**config.mk**
```make
export PLATFORM = ihp-sg13g2
export DESIGN_NAME = bip_debug_unit
export DESIGN_NICKNAME = d
export VERILOG_FILES = /design/src/rtl/bip_debug_unit.sv
export SDC_FILE = /design/constraint.sdc
export NUM_CORES = 1
export LEC_CHECK = 0
export ABC_AREA = 1
export BUFFER_PORTS_ARGS = -buffer_cell sg13g2_buf_4
export CAP_MARGIN = 5
export CORE_ASPECT_RATIO = 1.25
export CORE_MARGIN = 20
export CORE_UTILIZATION = 35
export CTS_CLUSTER_SIZE = 8
export DETAILED_ROUTE_END_ITERATION = 8
export GPL_ROUTABILITY_DRIVEN = 0
export HOLD_SLACK_MARGIN = 0.12
export PLACE_DENSITY = 0.51
export SLEW_MARGIN = 10
export SYNTH_ARGS = -nofsm -noshare
export SYNTH_HDL_FRONTEND = slang
export SYNTH_SLANG_ARGS = --single-unit
```
**constraint.sdc**
```tcl
create_clock -name Clk -period 2.16 [get_ports Clk]
set_input_delay 0.108 -clock Clk [delete_from_list [all_inputs] [get_ports Clk]]
set_output_delay 0.108 -clock Clk [all_outputs]
set_load 0.005 [all_outputs]
```
**src/rtl/bip_debug_unit.sv**
```systemverilog
// bip_debug_unit: freezes the BIP-I core on HLT and streams PC/ACC/instruction count as a byte frame
// Define BIP_DBG_CHECKSUM_EN to append an XOR checksum byte to the frame.
module bip_debug_unit #(
    parameter int PC_BITS   = 11,
    parameter int DATA_BITS = 16,
    parameter int CNT_BITS  = 16
) (
    input  logic                 Clk,
    input  logic                 Reset,
    input  logic                 Halt,
    input  logic [PC_BITS-1:0]   Pc,
    input  logic [DATA_BITS-1:0] Acc,
    output logic                 Cpu_Enable,
    output logic [7:0]           Tx_Data,
    output logic                 Tx_Valid,
    input  logic                 Tx_Ready,
    output logic                 Busy,
    output logic                 Done
);
`ifdef BIP_DBG_CHECKSUM_EN
    localparam int NB = 7;
`else
    localparam int NB = 6;
`endif
    localparam int FW = 8 * NB;
    localparam logic [2:0] LAST = 3'(NB - 1);
    localparam logic [1:0] S_RUN  = 2'd0;
    localparam logic [1:0] S_SEND = 2'd1;
    localparam logic [1:0] S_DONE = 2'd2;

    logic [1:0]          state;
    logic [CNT_BITS-1:0] cnt;
    logic [CNT_BITS-1:0] cnt_nx;
    logic [2:0]          idx;
    logic [FW-1:0]       frame;
    logic [FW-1:0]       cap;
    logic [47:0]         raw;

    assign cnt_nx = &cnt ? cnt : cnt + 1'b1;
    assign raw    = {16'(Pc), Acc, cnt_nx};
`ifdef BIP_DBG_CHECKSUM_EN
    assign cap = {raw, raw[47:40] ^ raw[39:32] ^ raw[31:24] ^ raw[23:16] ^ raw[15:8] ^ raw[7:0]};
`else
    assign cap = raw;
`endif

    // frame is a shift register: the head byte is always the one on offer
    always_ff @(posedge Clk or negedge Reset) begin
        if (!Reset) begin
            state <= S_RUN;
            cnt   <= '0;
            idx   <= '0;
            frame <= '0;
        end else if (state == S_RUN) begin
            cnt <= cnt_nx;
            if (Halt) begin
                frame <= cap;
                state <= S_SEND;
            end
        end else if (state == S_SEND && Tx_Ready) begin
            frame <= frame << 8;
            idx   <= idx + 1'b1;
            if (idx == LAST) state <= S_DONE;
        end
    end

    assign Cpu_Enable = state == S_RUN;
    assign Tx_Valid   = state == S_SEND;
    assign Busy       = state == S_SEND;
    assign Done       = state == S_DONE;
    assign Tx_Data    = frame[FW-1 -: 8];
endmodule

```
==> Word level (Yosys, flattened, before mapping) <==
Index checks and enable logic that the tools add are counted.
{ "classes": {"n_addsub": 2, "n_eq_ne": 4, "mux": 8, "bitwise": 1, "reduce_logical": 8} }
{ "op_table": {"columns": ["operator", "n"], "rows": [
  ["two-way mux 48 bit", 3],
  ["adder 16 x 1 -> 16 bit (second input constant)", 1],
  ["two-way mux 16 bit", 1],
  ["AND reduction 16 bit", 1],
  ["two-way mux 2 bit", 4],
  ["AND reduction 2 bit", 2],
  ["nonzero test 2 bit", 2],
  ["adder 3 x 1 -> 3 bit (second input constant)", 1],
  ["equality test 3 bit (second input constant)", 1],
  ["AND reduction 3 bit", 1],
  ["equality test 2 x 1 -> 1 bit (second input constant)", 1],
  ["equality test 2 bit (second input constant)", 1],
  ["logical NOT 2 bit", 1],
  ["!= test 2 bit (second input constant)", 1],
  ["logical AND 1 bit", 1],
  ["NOT 1 bit", 1]
]} }
{ "totals": {"regBits": 69, "inputBits": 31, "output_inout_bits": 12, "word_cells": 27} }

==> Logic depth before layout (Yosys ltp) <==
Gate-level depths: netlist of the first run.
{ "depth": {"ltp_word": 4, "depth_mapped": 11, "ltp_nobuf": 11} }

==> Worst setup path after synthesis of the first run <==
No wires, ideal clock.
{ "synth_path": {"kind": "reg2reg", "start": "register cnt[0]", "end": "register frame[7]", "setup_time_ns": 0.123, "t_arrival_ns": 1.530, "t_required_ns": 2.037, "path_slack_ns": 0.507, "path_stages_with_launch": 12, "n_path_buf": 1, "period_less_slack_ns": 1.653, "path_cell_list": "dfrbpq_1 -> nand2_2 -> nor3_2 -> nand4_1 -> nor3_2 -> nand4_1 -> nor3_2 -> nand3_1 -> buf_4 -> nand2_2 -> nand2_2 -> a21oi_2"} }
{ "synth_between": {"elab_chain_cells": 4, "elab_cells_between_ends": 5, "classes_between": "1 x add/sub; 3 x mux; 1 x reduce/logical"} }
{ "synth_rtl": {"columns": ["item", "line", "source"], "rows": [
  ["start: declaration", "32", "logic [CNT_BITS-1:0] cnt;"],
  ["start signal: assignment", "55", "cnt <= cnt_nx;"],
  ["adder 16 x 1 -> 16 bit or AND reduction 16 bit (tied branches)", "39", "assign cnt_nx = &cnt ? cnt : cnt + 1'b1;"],
  ["two-way mux 16 bit *", "39", null],
  ["two-way mux 48 bit *", "56", "if (Halt) begin"],
  ["two-way mux 48 bit *", "54", "end else if (state == S_RUN) begin"],
  ["end signal: assignment", "57", "frame <= cap;"],
  ["end signal: assignment", "61", "frame <= frame << 8;"],
  ["end: declaration", "35", "logic [FW-1:0] frame;"]
]} }
Every way passes the cells marked *; elsewhere a longest branch is shown, timed or not. The select of a mux whose other input is x is not followed.
A chain may end at the register's enable or synchronous reset.

==> Worst setup path after layout of the first run <==
{ "layout_path": {"start": "register cnt[0]", "end": "register frame[2]"} }
Same word-level chain as after synthesis.

==> results of run 1 <==
## worst register-to-register path, stage delays in order (launching register included)
cell and delay (ns):
dfrbpq_1 0.22, nand2_2 0.09, nor3_2 0.13, nand4_1 0.25, nor3_2 0.16, nand4_1 0.25, nor3_2 0.11, nand3_1 0.15
buf_1 0.21, nand2_1 0.07, nand2_1 0.08, a21oi_1 0.08
## what timing repair did
item	in CTS	in global routing
hold buffers	29	0
endpoints found under the hold margin	31	0
gates resized for setup	0	0
## sequential cells by signal, summed over array words and instances (netlist names)
name   cells
state      2
idx        3
frame     48
cnt       16
## path summary, 6_finish.rpt
check	depth (start not counted)	endpoint	from
max reg2reg	11	frame[2]$_DFFE_PN0P_	cnt[0]$_DFFE_PN0P_
min reg2reg	2	frame[44]$_DFFE_PN0P_	frame[44]$_DFFE_PN0P_
max in group asynchronous	5	frame[21]$_DFFE_PN0P_	Reset
min	4	frame[17]$_DFFE_PN0P_	Acc[1]
min in group asynchronous	2	frame[15]$_DFFE_PN0P_	Reset
max	11	frame[2]$_DFFE_PN0P_	cnt[0]$_DFFE_PN0P_
## cells by family (layout without fill, tap and decap cells)
kind of cell / Yosys count / count (layout) / share of synthesized area [%]
xor+xnor: 12 / 12 / 2.83
mux: 1 / 1 / 0.324
simple gates: 131 / 131 / 17.8
flops: 69 / 69 / 54.9
compound gates: 107 / 107 / 16.6
buf+inv: 69 / 182 / 7.54
## where the power goes
part | switching [W] | internal, W
Sequential | 0 | 0.00172
Clock | 0.000463 | 0.00112
Combinational | 0.0000273 | 0.0000608
## area by class of cell
| type | count | area (sq um) | share of cell area, % |
|---|---|---|---|
| clock buffer | 17 | 749 | 9.23 |
| clock inverter | 11 | 59.9 | 0.738 |
| inverter | 39 | 214 | 2.64 |
| multi-input combinational | 251 | 2310 | 28.5 |
| sequential | 69 | 3380 | 41.6 |
| timing repair buffer | 115 | 1400 | 17.3 |
## per-layer routing
| layer | share of wire, % | up-vias |
|---|---|---|
| Metal1 | - | 1520 |
| Metal2 | 56 | 1215 |
| Metal3 | 44 | 14 |
| Metal4 | 0.62 | 2 |
| Metal5 | 0.14 | - |
## layout by cell type, fill, tap and decap left out, drive strengths merged
| cell | count |
|---|---|
| o21ai | 44 |
| xnor2 | 12 |
| dfrbpq | 69 |
| nand2b | 18 |
| nand4 | 2 |
| inv | 50 |
| mux2 | 1 |
| a21oi | 63 |
| buf | 103 |
| dlygate4sd3 | 29 |
| and2 | 1 |
| nor2 | 60 |
| nand3 | 2 |
| nand2 | 44 |
| nor3 | 4 |
## per-stage QoR
step / util (%) / cells / hold slack, ns / power (W) / cell area [sq um]
finish: 47.9 / 502 / 0.127 / 0.00339 / 8120
global route: 47.9 / 502 / 0.124 / 0.00348 / 8120
CTS: 47.9 / 502 / 0.122 / 0.00342 / 8120
detailed placement: 40.3 / 445 / 0.284 / 0.00179 / 6830
global placement: 40.3 / 445 / 0.281 / 0.00179 / 6830
floorplan: - / 389 / 0.205 / 0.00174 / 6160
==> results.cfg, run 1 <==
[setup_path]
worst_path_max_delay_cell = nand4_1
worstPathMaxFanout = 8
cp_slowest_stage_delay_ns = 0.25
crit_path_end_kind = flip-flop
worst_path_dominant_cell_family = simple AND/OR/NAND/NOR gates
cell_by_cell_listing_of_the_critical_path = nand2_2 -> nor3_2 -> nand4_1 -> nor3_2 -> nand4_1 -> nor3_2 -> nand3_1 -> buf_1 -> nand2_1 -> nand2_1 -> a21oi_1
critical_path_buf_inv_count = 1
worst_ep_arrival_time_ns = 2.10
timing.critical_path.required_ns = 2.32
timing_worst_setup_path_type = reg2reg
worst-r2r-setup-slack_ns = 0.22
startpoint_type = flip-flop
cpMostUsedCell = nor3_2

[floorplanning]
floorplan.initialDensity_pct = 36.3
core_sq_um = 17000
tapcell.inserted = 0
io_pins = 43
die_area_sq_um = 29900
placementRows = 38
overall_die_width_um = 159
fp.dieH_um = 188

[routing]
via_count = 2751
finalWirelength_mm = 11.1
drt.antenna.violating_nets = 0
routed_via_density = 5.48
metal4_wirelength_um = 69
firstDrtPassIters = 4
drcViolationCount = 0
drt_first_iter_violations = 80
routed_wire_length_per_instance_um = 22.1
wl_metal3_mm = 4.83
wl_metal2_mm = 6.17

[grt]
grt_first_pass_wirelength_mm = 18.4
vias_in_the_first_global_route = 2994
overflow = 0
grt_max_degree = 17
use_metal4_pct = 0
global_route.usage.total_pct = 5.36
grt_antenna_before_repair = 0
grt_util_metal2_pct = 13.6
gr-max-usage-layer = Metal2
gr-usage-metal3_pct = 8.45

[power]
ir_worst_vdd_mv = 4.15
total_leakage_power_nw = 603
power_per_cell_area_nw_per_um2 = 418

[timing]
timing.final.setup_violations = 0
setup_tns_ns = 0
max_fclk_ghz = 0.516
timing.clock.skew_ns = 0.00328
transition_time_at_the_pin_with_the_least_slew_margin_ns = 0.247
final.setup.worst_slack_ns = 0.222
hold_violations = 0
final.min_clock_period_ns = 1.94
remaining_max_slew_budget_at_the_tightest_pin_pct = 90.2
pins_over_their_fanout_limit = 1
timing.final.max_slew_violations = 0
rsz0062_at_grt = false
final_min_period_over_clock_period_pct = 89.7

[cells_and_area]
final_layout_size_suffix_gt1_share_pct = 18.5
synth_to_final_area_change_pct = 31.9
insertedDiodeCount = 0
fillers = 1026
design.final.nets = 524

[yosys]
synth_top_cell_by_area = dfrbpq_1
netlist-cell-type-count = 21
postSynthAreaPerCell_sq_um = 15.8
yosys_most_used_dff = dfrbpq_1
synthesis.yosys.warnings = 1
yosys.cell_count.top_type = dfrbpq_1
post_synthesis_sequential_area_ratio_pct = 54.9
synth_top_area_share_pct = 54.9
synth-seq-cells = 69
synthesis.area_sq_um = 6160
post_synth_inst_count = 389
leading_post_synthesis_cells_by_instance_count = 69 x dfrbpq_1, 60 x nor2_1, 54 x a21oi_1, 44 x o21ai_1, 38 x inv_1
synthesis.nets = 420
synthTopCellsByArea = dfrbpq_1 55%, a21oi_1 8.0%, nor2_1 7.1%, o21ai_1 6.5%, nand2_2 3.5%

[cts]
numCtsBuffers = 17
htree_levels = 4
cts.sink_count = 69
cts.path.max_buffers = 2
post-cts-setup-buffer-count = 0
clk_transition_reported_paths_ns = 0.03
cts_tree = built
clk-insertion-delay-late_ns = 0.29
clk_root_buffer_cell = buf_8

[min_path]
min_path_type = in2reg

[place]
placement.io_buffers = 42
place_ws_ns = 0.229
place_hpwl_mm = 8.38

[run_status]
violated_checks = max-fanout violations
run_status = complete, but fails checks

[job]
cap_viol_max_count = 0
(Power assumes the default switching activity.)
==> run 2, diff against run 1 <==
--- a/config.mk
+++ b/config.mk
@@ -14,7 +14,8 @@
 export CTS_CLUSTER_SIZE = 8
 export DETAILED_ROUTE_END_ITERATION = 8
 export GPL_ROUTABILITY_DRIVEN = 0
-export HOLD_SLACK_MARGIN = 0.12
+export GPL_TIMING_DRIVEN = 0
+export HOLD_SLACK_MARGIN = 0.03
 export PLACE_DENSITY = 0.51
 export SLEW_MARGIN = 10
 export SYNTH_ARGS = -nofsm -noshare
==> results.cfg, run 2 (same netlist as run 1, synthesis figures left out) <==
[cells_and_area]
largest-register = frame
largestRegisters = frame: 48 flops, cnt: 16 flops, idx: 3 flops
utilization_pct = 47.5
insertedDiodeCount = 0
max_reg_flops = 48
final_layout_size_suffix_gt1_share_pct = 19.8
layout_commonest_cell = dfrbpq_1
highest_count_cells_in_the_layout_ignoring_fill_and_taps = 69 x dfrbpq_1, 60 x nor2_1, 60 x buf_1
synth_to_final_area_change_pct = 30.9
design.final.nets = 531

[grt]
overflow = 0
grt_antenna_before_repair = 0
vias_in_the_first_global_route = 3007
grt_first_pass_wirelength_mm = 20.5
global_route.usage.total_pct = 6.30
grt_max_degree = 17

[power]
total_leakage_power_nw = 607
share_clk_of_total_power_pct = 47.0
cell_internal_pwr_w = 0.00289
power_per_cell_area_nw_per_um2 = 419
combPwrFrac_pct = 2.1
p_seq_share_pct = 50.9
ir_worst_vdd_mv = 8.48
net-switching-power_w = 0.000491
power_switching_share_pct = 14.5

[routing]
drt.antenna.violating_nets = 0
firstDrtPassIters = 4
via_count = 2823
drt_first_iter_violations = 132
finalWirelength_mm = 13.1
routed_wire_length_per_instance_um = 25.8
drcViolationCount = 0
routed_via_density = 5.55

[floorplanning]
io_pins = 43
overall_die_width_um = 159
placementRows = 38
tapcell.inserted = 0
fp.dieH_um = 188
floorplan.initialDensity_pct = 36.3
core_sq_um = 17000
die_area_sq_um = 29900

[cts]
htree_levels = 4
clk-insertion-delay-late_ns = 0.29
cts_tree = built
clk_transition_reported_paths_ns = 0.03
numCtsBuffers = 17
cts.path.max_buffers = 2
clk_root_buffer_cell = buf_8
cts.sink_count = 69

[timing]
timing.final.max_slew_violations = 0
hold_violations = 0
remaining_max_slew_budget_at_the_tightest_pin_pct = 88.7
max_fclk_ghz = 0.517
pins_over_their_fanout_limit = 1
timing.final.setup_violations = 0
final.setup.worst_slack_ns = 0.225
rsz0062_at_grt = false
setup_tns_ns = 0
final_min_period_over_clock_period_pct = 89.6
final.min_clock_period_ns = 1.93
timing.clock.skew_ns = 0.00391
transition_time_at_the_pin_with_the_least_slew_margin_ns = 0.284

[setup_path]
worstPathMaxFanout = 8
startpoint_type = flip-flop
timing_worst_setup_path_type = reg2reg
worst_ep_arrival_time_ns = 2.09
timing.critical_path.required_ns = 2.31
crit_path_end_kind = flip-flop

[place]
placement.io_buffers = 42
place_hpwl_mm = 10.2
place_ws_ns = -0.163

[job]
cap_viol_max_count = 0

[run_status]
run_status = complete, but fails checks
violated_checks = max-fanout violations

[min_path]
min_path_type = in2reg
## run 2: power by group through the flow
| stage | Clock [W] | Combinational (W) | Sequential (W) |
|---|---|---|---|
| 2_1_floorplan | 0 | 0.00000480 | 0.00174 |
| 3_3_place_gp | 0 | 0.0000523 | 0.00174 |
| 3_5_place_dp | 0 | 0.0000584 | 0.00174 |
| 4_1_cts | 0.00161 | 0.0000723 | 0.00172 |
| 5_1_grt | 0.00167 | 0.0000767 | 0.00172 |
| 6_report | 0.00159 | 0.0000709 | 0.00172 |
## run 2: area by class of cell
| class | instances | area [sq um] |
|---|---|---|
| Fill cell | 1027 | 8900 |
| Sequential cell | 69 | 3380 |
| Multi-Input combinational cell | 251 | 2310 |
| Timing Repair Buffer | 92 | 1090 |
| Clock buffer | 17 | 749 |
| Buffer | 30 | 250 |
| Inverter | 39 | 214 |
| Clock inverter | 11 | 59.9 |
## run 2: metal layers
metal	wire, um	vias to the layer above	GRT usage [%]
Metal1	-	1544	-
Metal2	7580	1234	16.8
Metal3	5190	45	9.14
Metal4	357	0	0.227
Metal5	0	-	0
## run 2: repair_timing
| action | in CTS | in global routing |
|---|---|---|
| endpoints found under the setup margin | 16 | 16 |
| hold endpoints to repair | 12 | 0 |
| resized for setup | 0 | 1 |
| hold buffers | 12 | 0 |
| pin swaps | 2 | 1 |
| setup buffers | 4 | 2 |
## run 2: final timing paths
kind,from,end,slack [ns],depth (start not counted)
min in group asynchronous,Reset,frame[42]$_DFFE_PN0P_,0.16,2
setup reg to reg,cnt[0]$_DFFE_PN0P_,cnt[8]$_DFFE_PN0P_,0.23,15
hold reg to reg,frame[44]$_DFFE_PN0P_,frame[44]$_DFFE_PN0P_,0.29,2
max in group asynchronous,Reset,cnt[14]$_DFFE_PN0P_,1.39,4
hold / removal,Acc[10],frame[26]$_DFFE_PN0P_,0.05,3
setup / recovery,cnt[0]$_DFFE_PN0P_,cnt[8]$_DFFE_PN0P_,0.23,15
## run 2: worst max-delay path, cell delays in order, from the launching register on
cell      delay, ns
dfrbpq_1       0.23
nand2_2        0.09
nor3_2         0.14
nand4_1        0.14
buf_2          0.11
nor3_2         0.11
nand4_1        0.13
buf_2          0.11
nor3_2         0.08
nand3_1        0.11
buf_4          0.11
buf_4          0.09
buf_2          0.14
nand2_2        0.05
nand2_2        0.08
o21ai_1        0.06
## run 2: per-stage QoR
step	cell area (sq um)	hold slack [ns]	total power, W	instances
6_report	8060	0.0473	0.00338	509
5_1_grt	8060	0.0571	0.00346	509
4_1_cts	8040	0.0310	0.00340	507
3_5_place_dp	7000	0.282	0.00179	463
3_3_place_gp	6770	0.276	0.00179	431
2_1_floorplan	6160	0.205	0.00174	389
==> run 3, diff against run 2 <==
--- a/config.mk
+++ b/config.mk
@@ -8,6 +8,8 @@
 export ABC_AREA = 1
 export BUFFER_PORTS_ARGS = -buffer_cell sg13g2_buf_4
 export CAP_MARGIN = 5
+export CELL_PAD_IN_SITES_DETAIL_PLACEMENT = 0
+export CELL_PAD_IN_SITES_GLOBAL_PLACEMENT = 2
 export CORE_ASPECT_RATIO = 1.25
 export CORE_MARGIN = 20
 export CORE_UTILIZATION = 35
@@ -16,7 +18,7 @@
 export GPL_ROUTABILITY_DRIVEN = 0
 export GPL_TIMING_DRIVEN = 0
 export HOLD_SLACK_MARGIN = 0.03
-export PLACE_DENSITY = 0.51
+export PLACE_DENSITY = 0.82
 export SLEW_MARGIN = 10
 export SYNTH_ARGS = -nofsm -noshare
 export SYNTH_HDL_FRONTEND = slang
==> results.cfg, run 3 (same netlist as run 1, synthesis figures left out) <==
[cts]
cts.repair.resized = 0
cts_tree = built
cts.path.max_buffers = 2
clk-insertion-delay-late_ns = 0.29
clk_transition_reported_paths_ns = 0.03
numCtsBuffers = 17
clk_root_buffer_cell = buf_8
cts.sink_count = 69
htree_levels = 4

[timing]
setup_tns_ns = 0
hold_violations = 0
final_min_period_over_clock_period_pct = 92.3
timing.final.setup_violations = 0
rsz0062_at_grt = false
max_fclk_ghz = 0.502
remaining_max_slew_budget_at_the_tightest_pin_pct = 88.1
timing.clock.skew_ns = 0.00577
final.setup.worst_slack_ns = 0.167
timing.final.max_slew_violations = 0
pins_over_their_fanout_limit = 1
final.min_clock_period_ns = 1.99
transition_time_at_the_pin_with_the_least_slew_margin_ns = 0.298

[grt]
global_route.usage.total_pct = 6.07
vias_in_the_first_global_route = 2997
grt_antenna_before_repair = 0
grt_first_pass_wirelength_mm = 20.0
overflow = 0
grt_max_degree = 17

[cells_and_area]
largestRegisters = frame: 48 flops, cnt: 16 flops, idx: 3 flops
max_reg_flops = 48
largest-register = frame
insertedDiodeCount = 0
design.final.nets = 530
final_layout_size_suffix_gt1_share_pct = 19.7
synth_to_final_area_change_pct = 30.5
fillers = 1022
layout_commonest_cell = dfrbpq_1
utilization_pct = 47.4
highest_count_cells_in_the_layout_ignoring_fill_and_taps = 69 x dfrbpq_1, 62 x buf_1, 60 x nor2_1

[floorplanning]
floorplan.initialDensity_pct = 36.3
overall_die_width_um = 159
die_area_sq_um = 29900
placementRows = 38
io_pins = 43
fp.dieH_um = 188
core_sq_um = 17000
tapcell.inserted = 0

[setup_path]
startpoint_type = flip-flop
worst_ep_arrival_time_ns = 2.16
crit_path_end_kind = flip-flop
timing_worst_setup_path_type = reg2reg
rr_startpoint = cnt[0]$_DFFE_PN0P_
crit-reg2reg-capture = frame[8]$_DFFE_PN0P_
timing.critical_path.required_ns = 2.33
worstPathMaxFanout = 8
worst-r2r-setup-slack_ns = 0.17
worstRegToRegCells = 15

[power]
p_seq_share_pct = 51.1
total_leakage_power_nw = 607
power_per_cell_area_nw_per_um2 = 419
share_clk_of_total_power_pct = 46.8
net-switching-power_w = 0.000479
combPwrFrac_pct = 2.0
power_switching_share_pct = 14.2
ir_worst_vdd_mv = 17.9
cell_internal_pwr_w = 0.00288

[place]
place_ws_ns = -0.145
placement.io_buffers = 42
place_hpwl_mm = 10.1

[routing]
routed_wire_length_per_instance_um = 25.3
wl_metal2_mm = 7.30
metal4_wirelength_um = 535
drt.antenna.violating_nets = 0
via_count = 2848
wl_metal3_mm = 5.02
finalWirelength_mm = 12.9
drt_first_iter_violations = 92
routed_via_density = 5.61
drcViolationCount = 0
firstDrtPassIters = 4

[min_path]
worstHoldStart = Tx_Ready
min_delay_worst_endpoint = frame[45]$_DFFE_PN0P_
hold_depth = 3
min_path_type = in2reg

[job]
cap_viol_max_count = 0

[run_status]
run_status = complete, but fails checks
violated_checks = max-fanout violations
==> run 3: cell types whose count changed in the layout (fill, tap and decap cells not counted), sizes merged <==
cell         before  now
dlygate4sd3      12   10
buf             127  128
==> run 3: area by class of cell <==
cell class,count,area [sq um],share of cell area (%)
Sequential cell,69,3380,42.1
Inverter,39,214,2.67
Multi-Input combinational cell,251,2310,28.8
Clock buffer,17,749,9.33
Buffer,30,250,3.12
Clock inverter,11,59.9,0.745
Timing Repair Buffer,91,1070,13.3
==> run 3: layer usage <==
layer	up-vias	share of wire, %	global-route usage (%)
Metal2	1267	57	16.1
Metal1	1539	-	-
Metal5	-	0	0
Metal4	0	4.2	0.469
Metal3	42	39	8.65
==> run 3: worst max path at each step <==
stage	from	to	slack [ns]	cells past startpoint
floorplan	cnt[0]$_DFFE_PN0P_	frame[7]$_DFFE_PN0P_	0.51	11
global placement	cnt[0]$_DFFE_PN0P_	cnt[8]$_DFFE_PN0P_	0.05	11
detailed placement	cnt[0]$_DFFE_PN0P_	frame[8]$_DFFE_PN0P_	-0.14	12
CTS	cnt[0]$_DFFE_PN0P_	frame[8]$_DFFE_PN0P_	0.02	13
global route	cnt[0]$_DFFE_PN0P_	frame[8]$_DFFE_PN0P_	0.002	15
finish	cnt[0]$_DFFE_PN0P_	frame[8]$_DFFE_PN0P_	0.17	15
==> run 3: critical path, cell delays in order, from the launching register on <==
cell and delay [ns]:
dfrbpq_1 0.23, nand2_2 0.10, nor3_2 0.14, nand4_1 0.14, buf_2 0.11, nor3_2 0.11, nand4_1 0.13, buf_2 0.12
nor3_2 0.09, nand3_1 0.10, buf_4 0.10, buf_4 0.08, buf_1 0.20, nand2_2 0.06, nand2_2 0.09, a21oi_2 0.07
==> run 3: metrics by stage <==
step	instances	total power, W	instance area (sq um)	hold WS (ns)
2_1_floorplan	389	0.00174	6160	0.205
6_report	508	0.00336	8030	0.0477
4_1_cts	505	0.00339	8000	0.0420
5_1_grt	508	0.00344	8030	0.0438
3_3_place_gp	431	0.00179	6770	0.278
3_5_place_dp	464	0.00179	7010	0.279
==> run 3: repair_timing <==
action | 4_1_cts | 5_1_grt
endpoints found under the setup margin | 16 | 16
hold endpoints to repair | 10 | 0
setup buffers | 3 | 3
pin swaps | 2 | 2
hold buffers | 10 | 0
==> run 3: power groups by stage <==
stage / Sequential (W) / Clock (W) / Combinational (W)
finish: 0.00172 / 0.00157 / 0.0000685
global route: 0.00172 / 0.00165 / 0.0000738
CTS: 0.00172 / 0.00159 / 0.0000699
detailed placement: 0.00174 / 0 / 0.0000581
global placement: 0.00174 / 0 / 0.0000520
floorplan: 0.00174 / 0 / 0.00000480
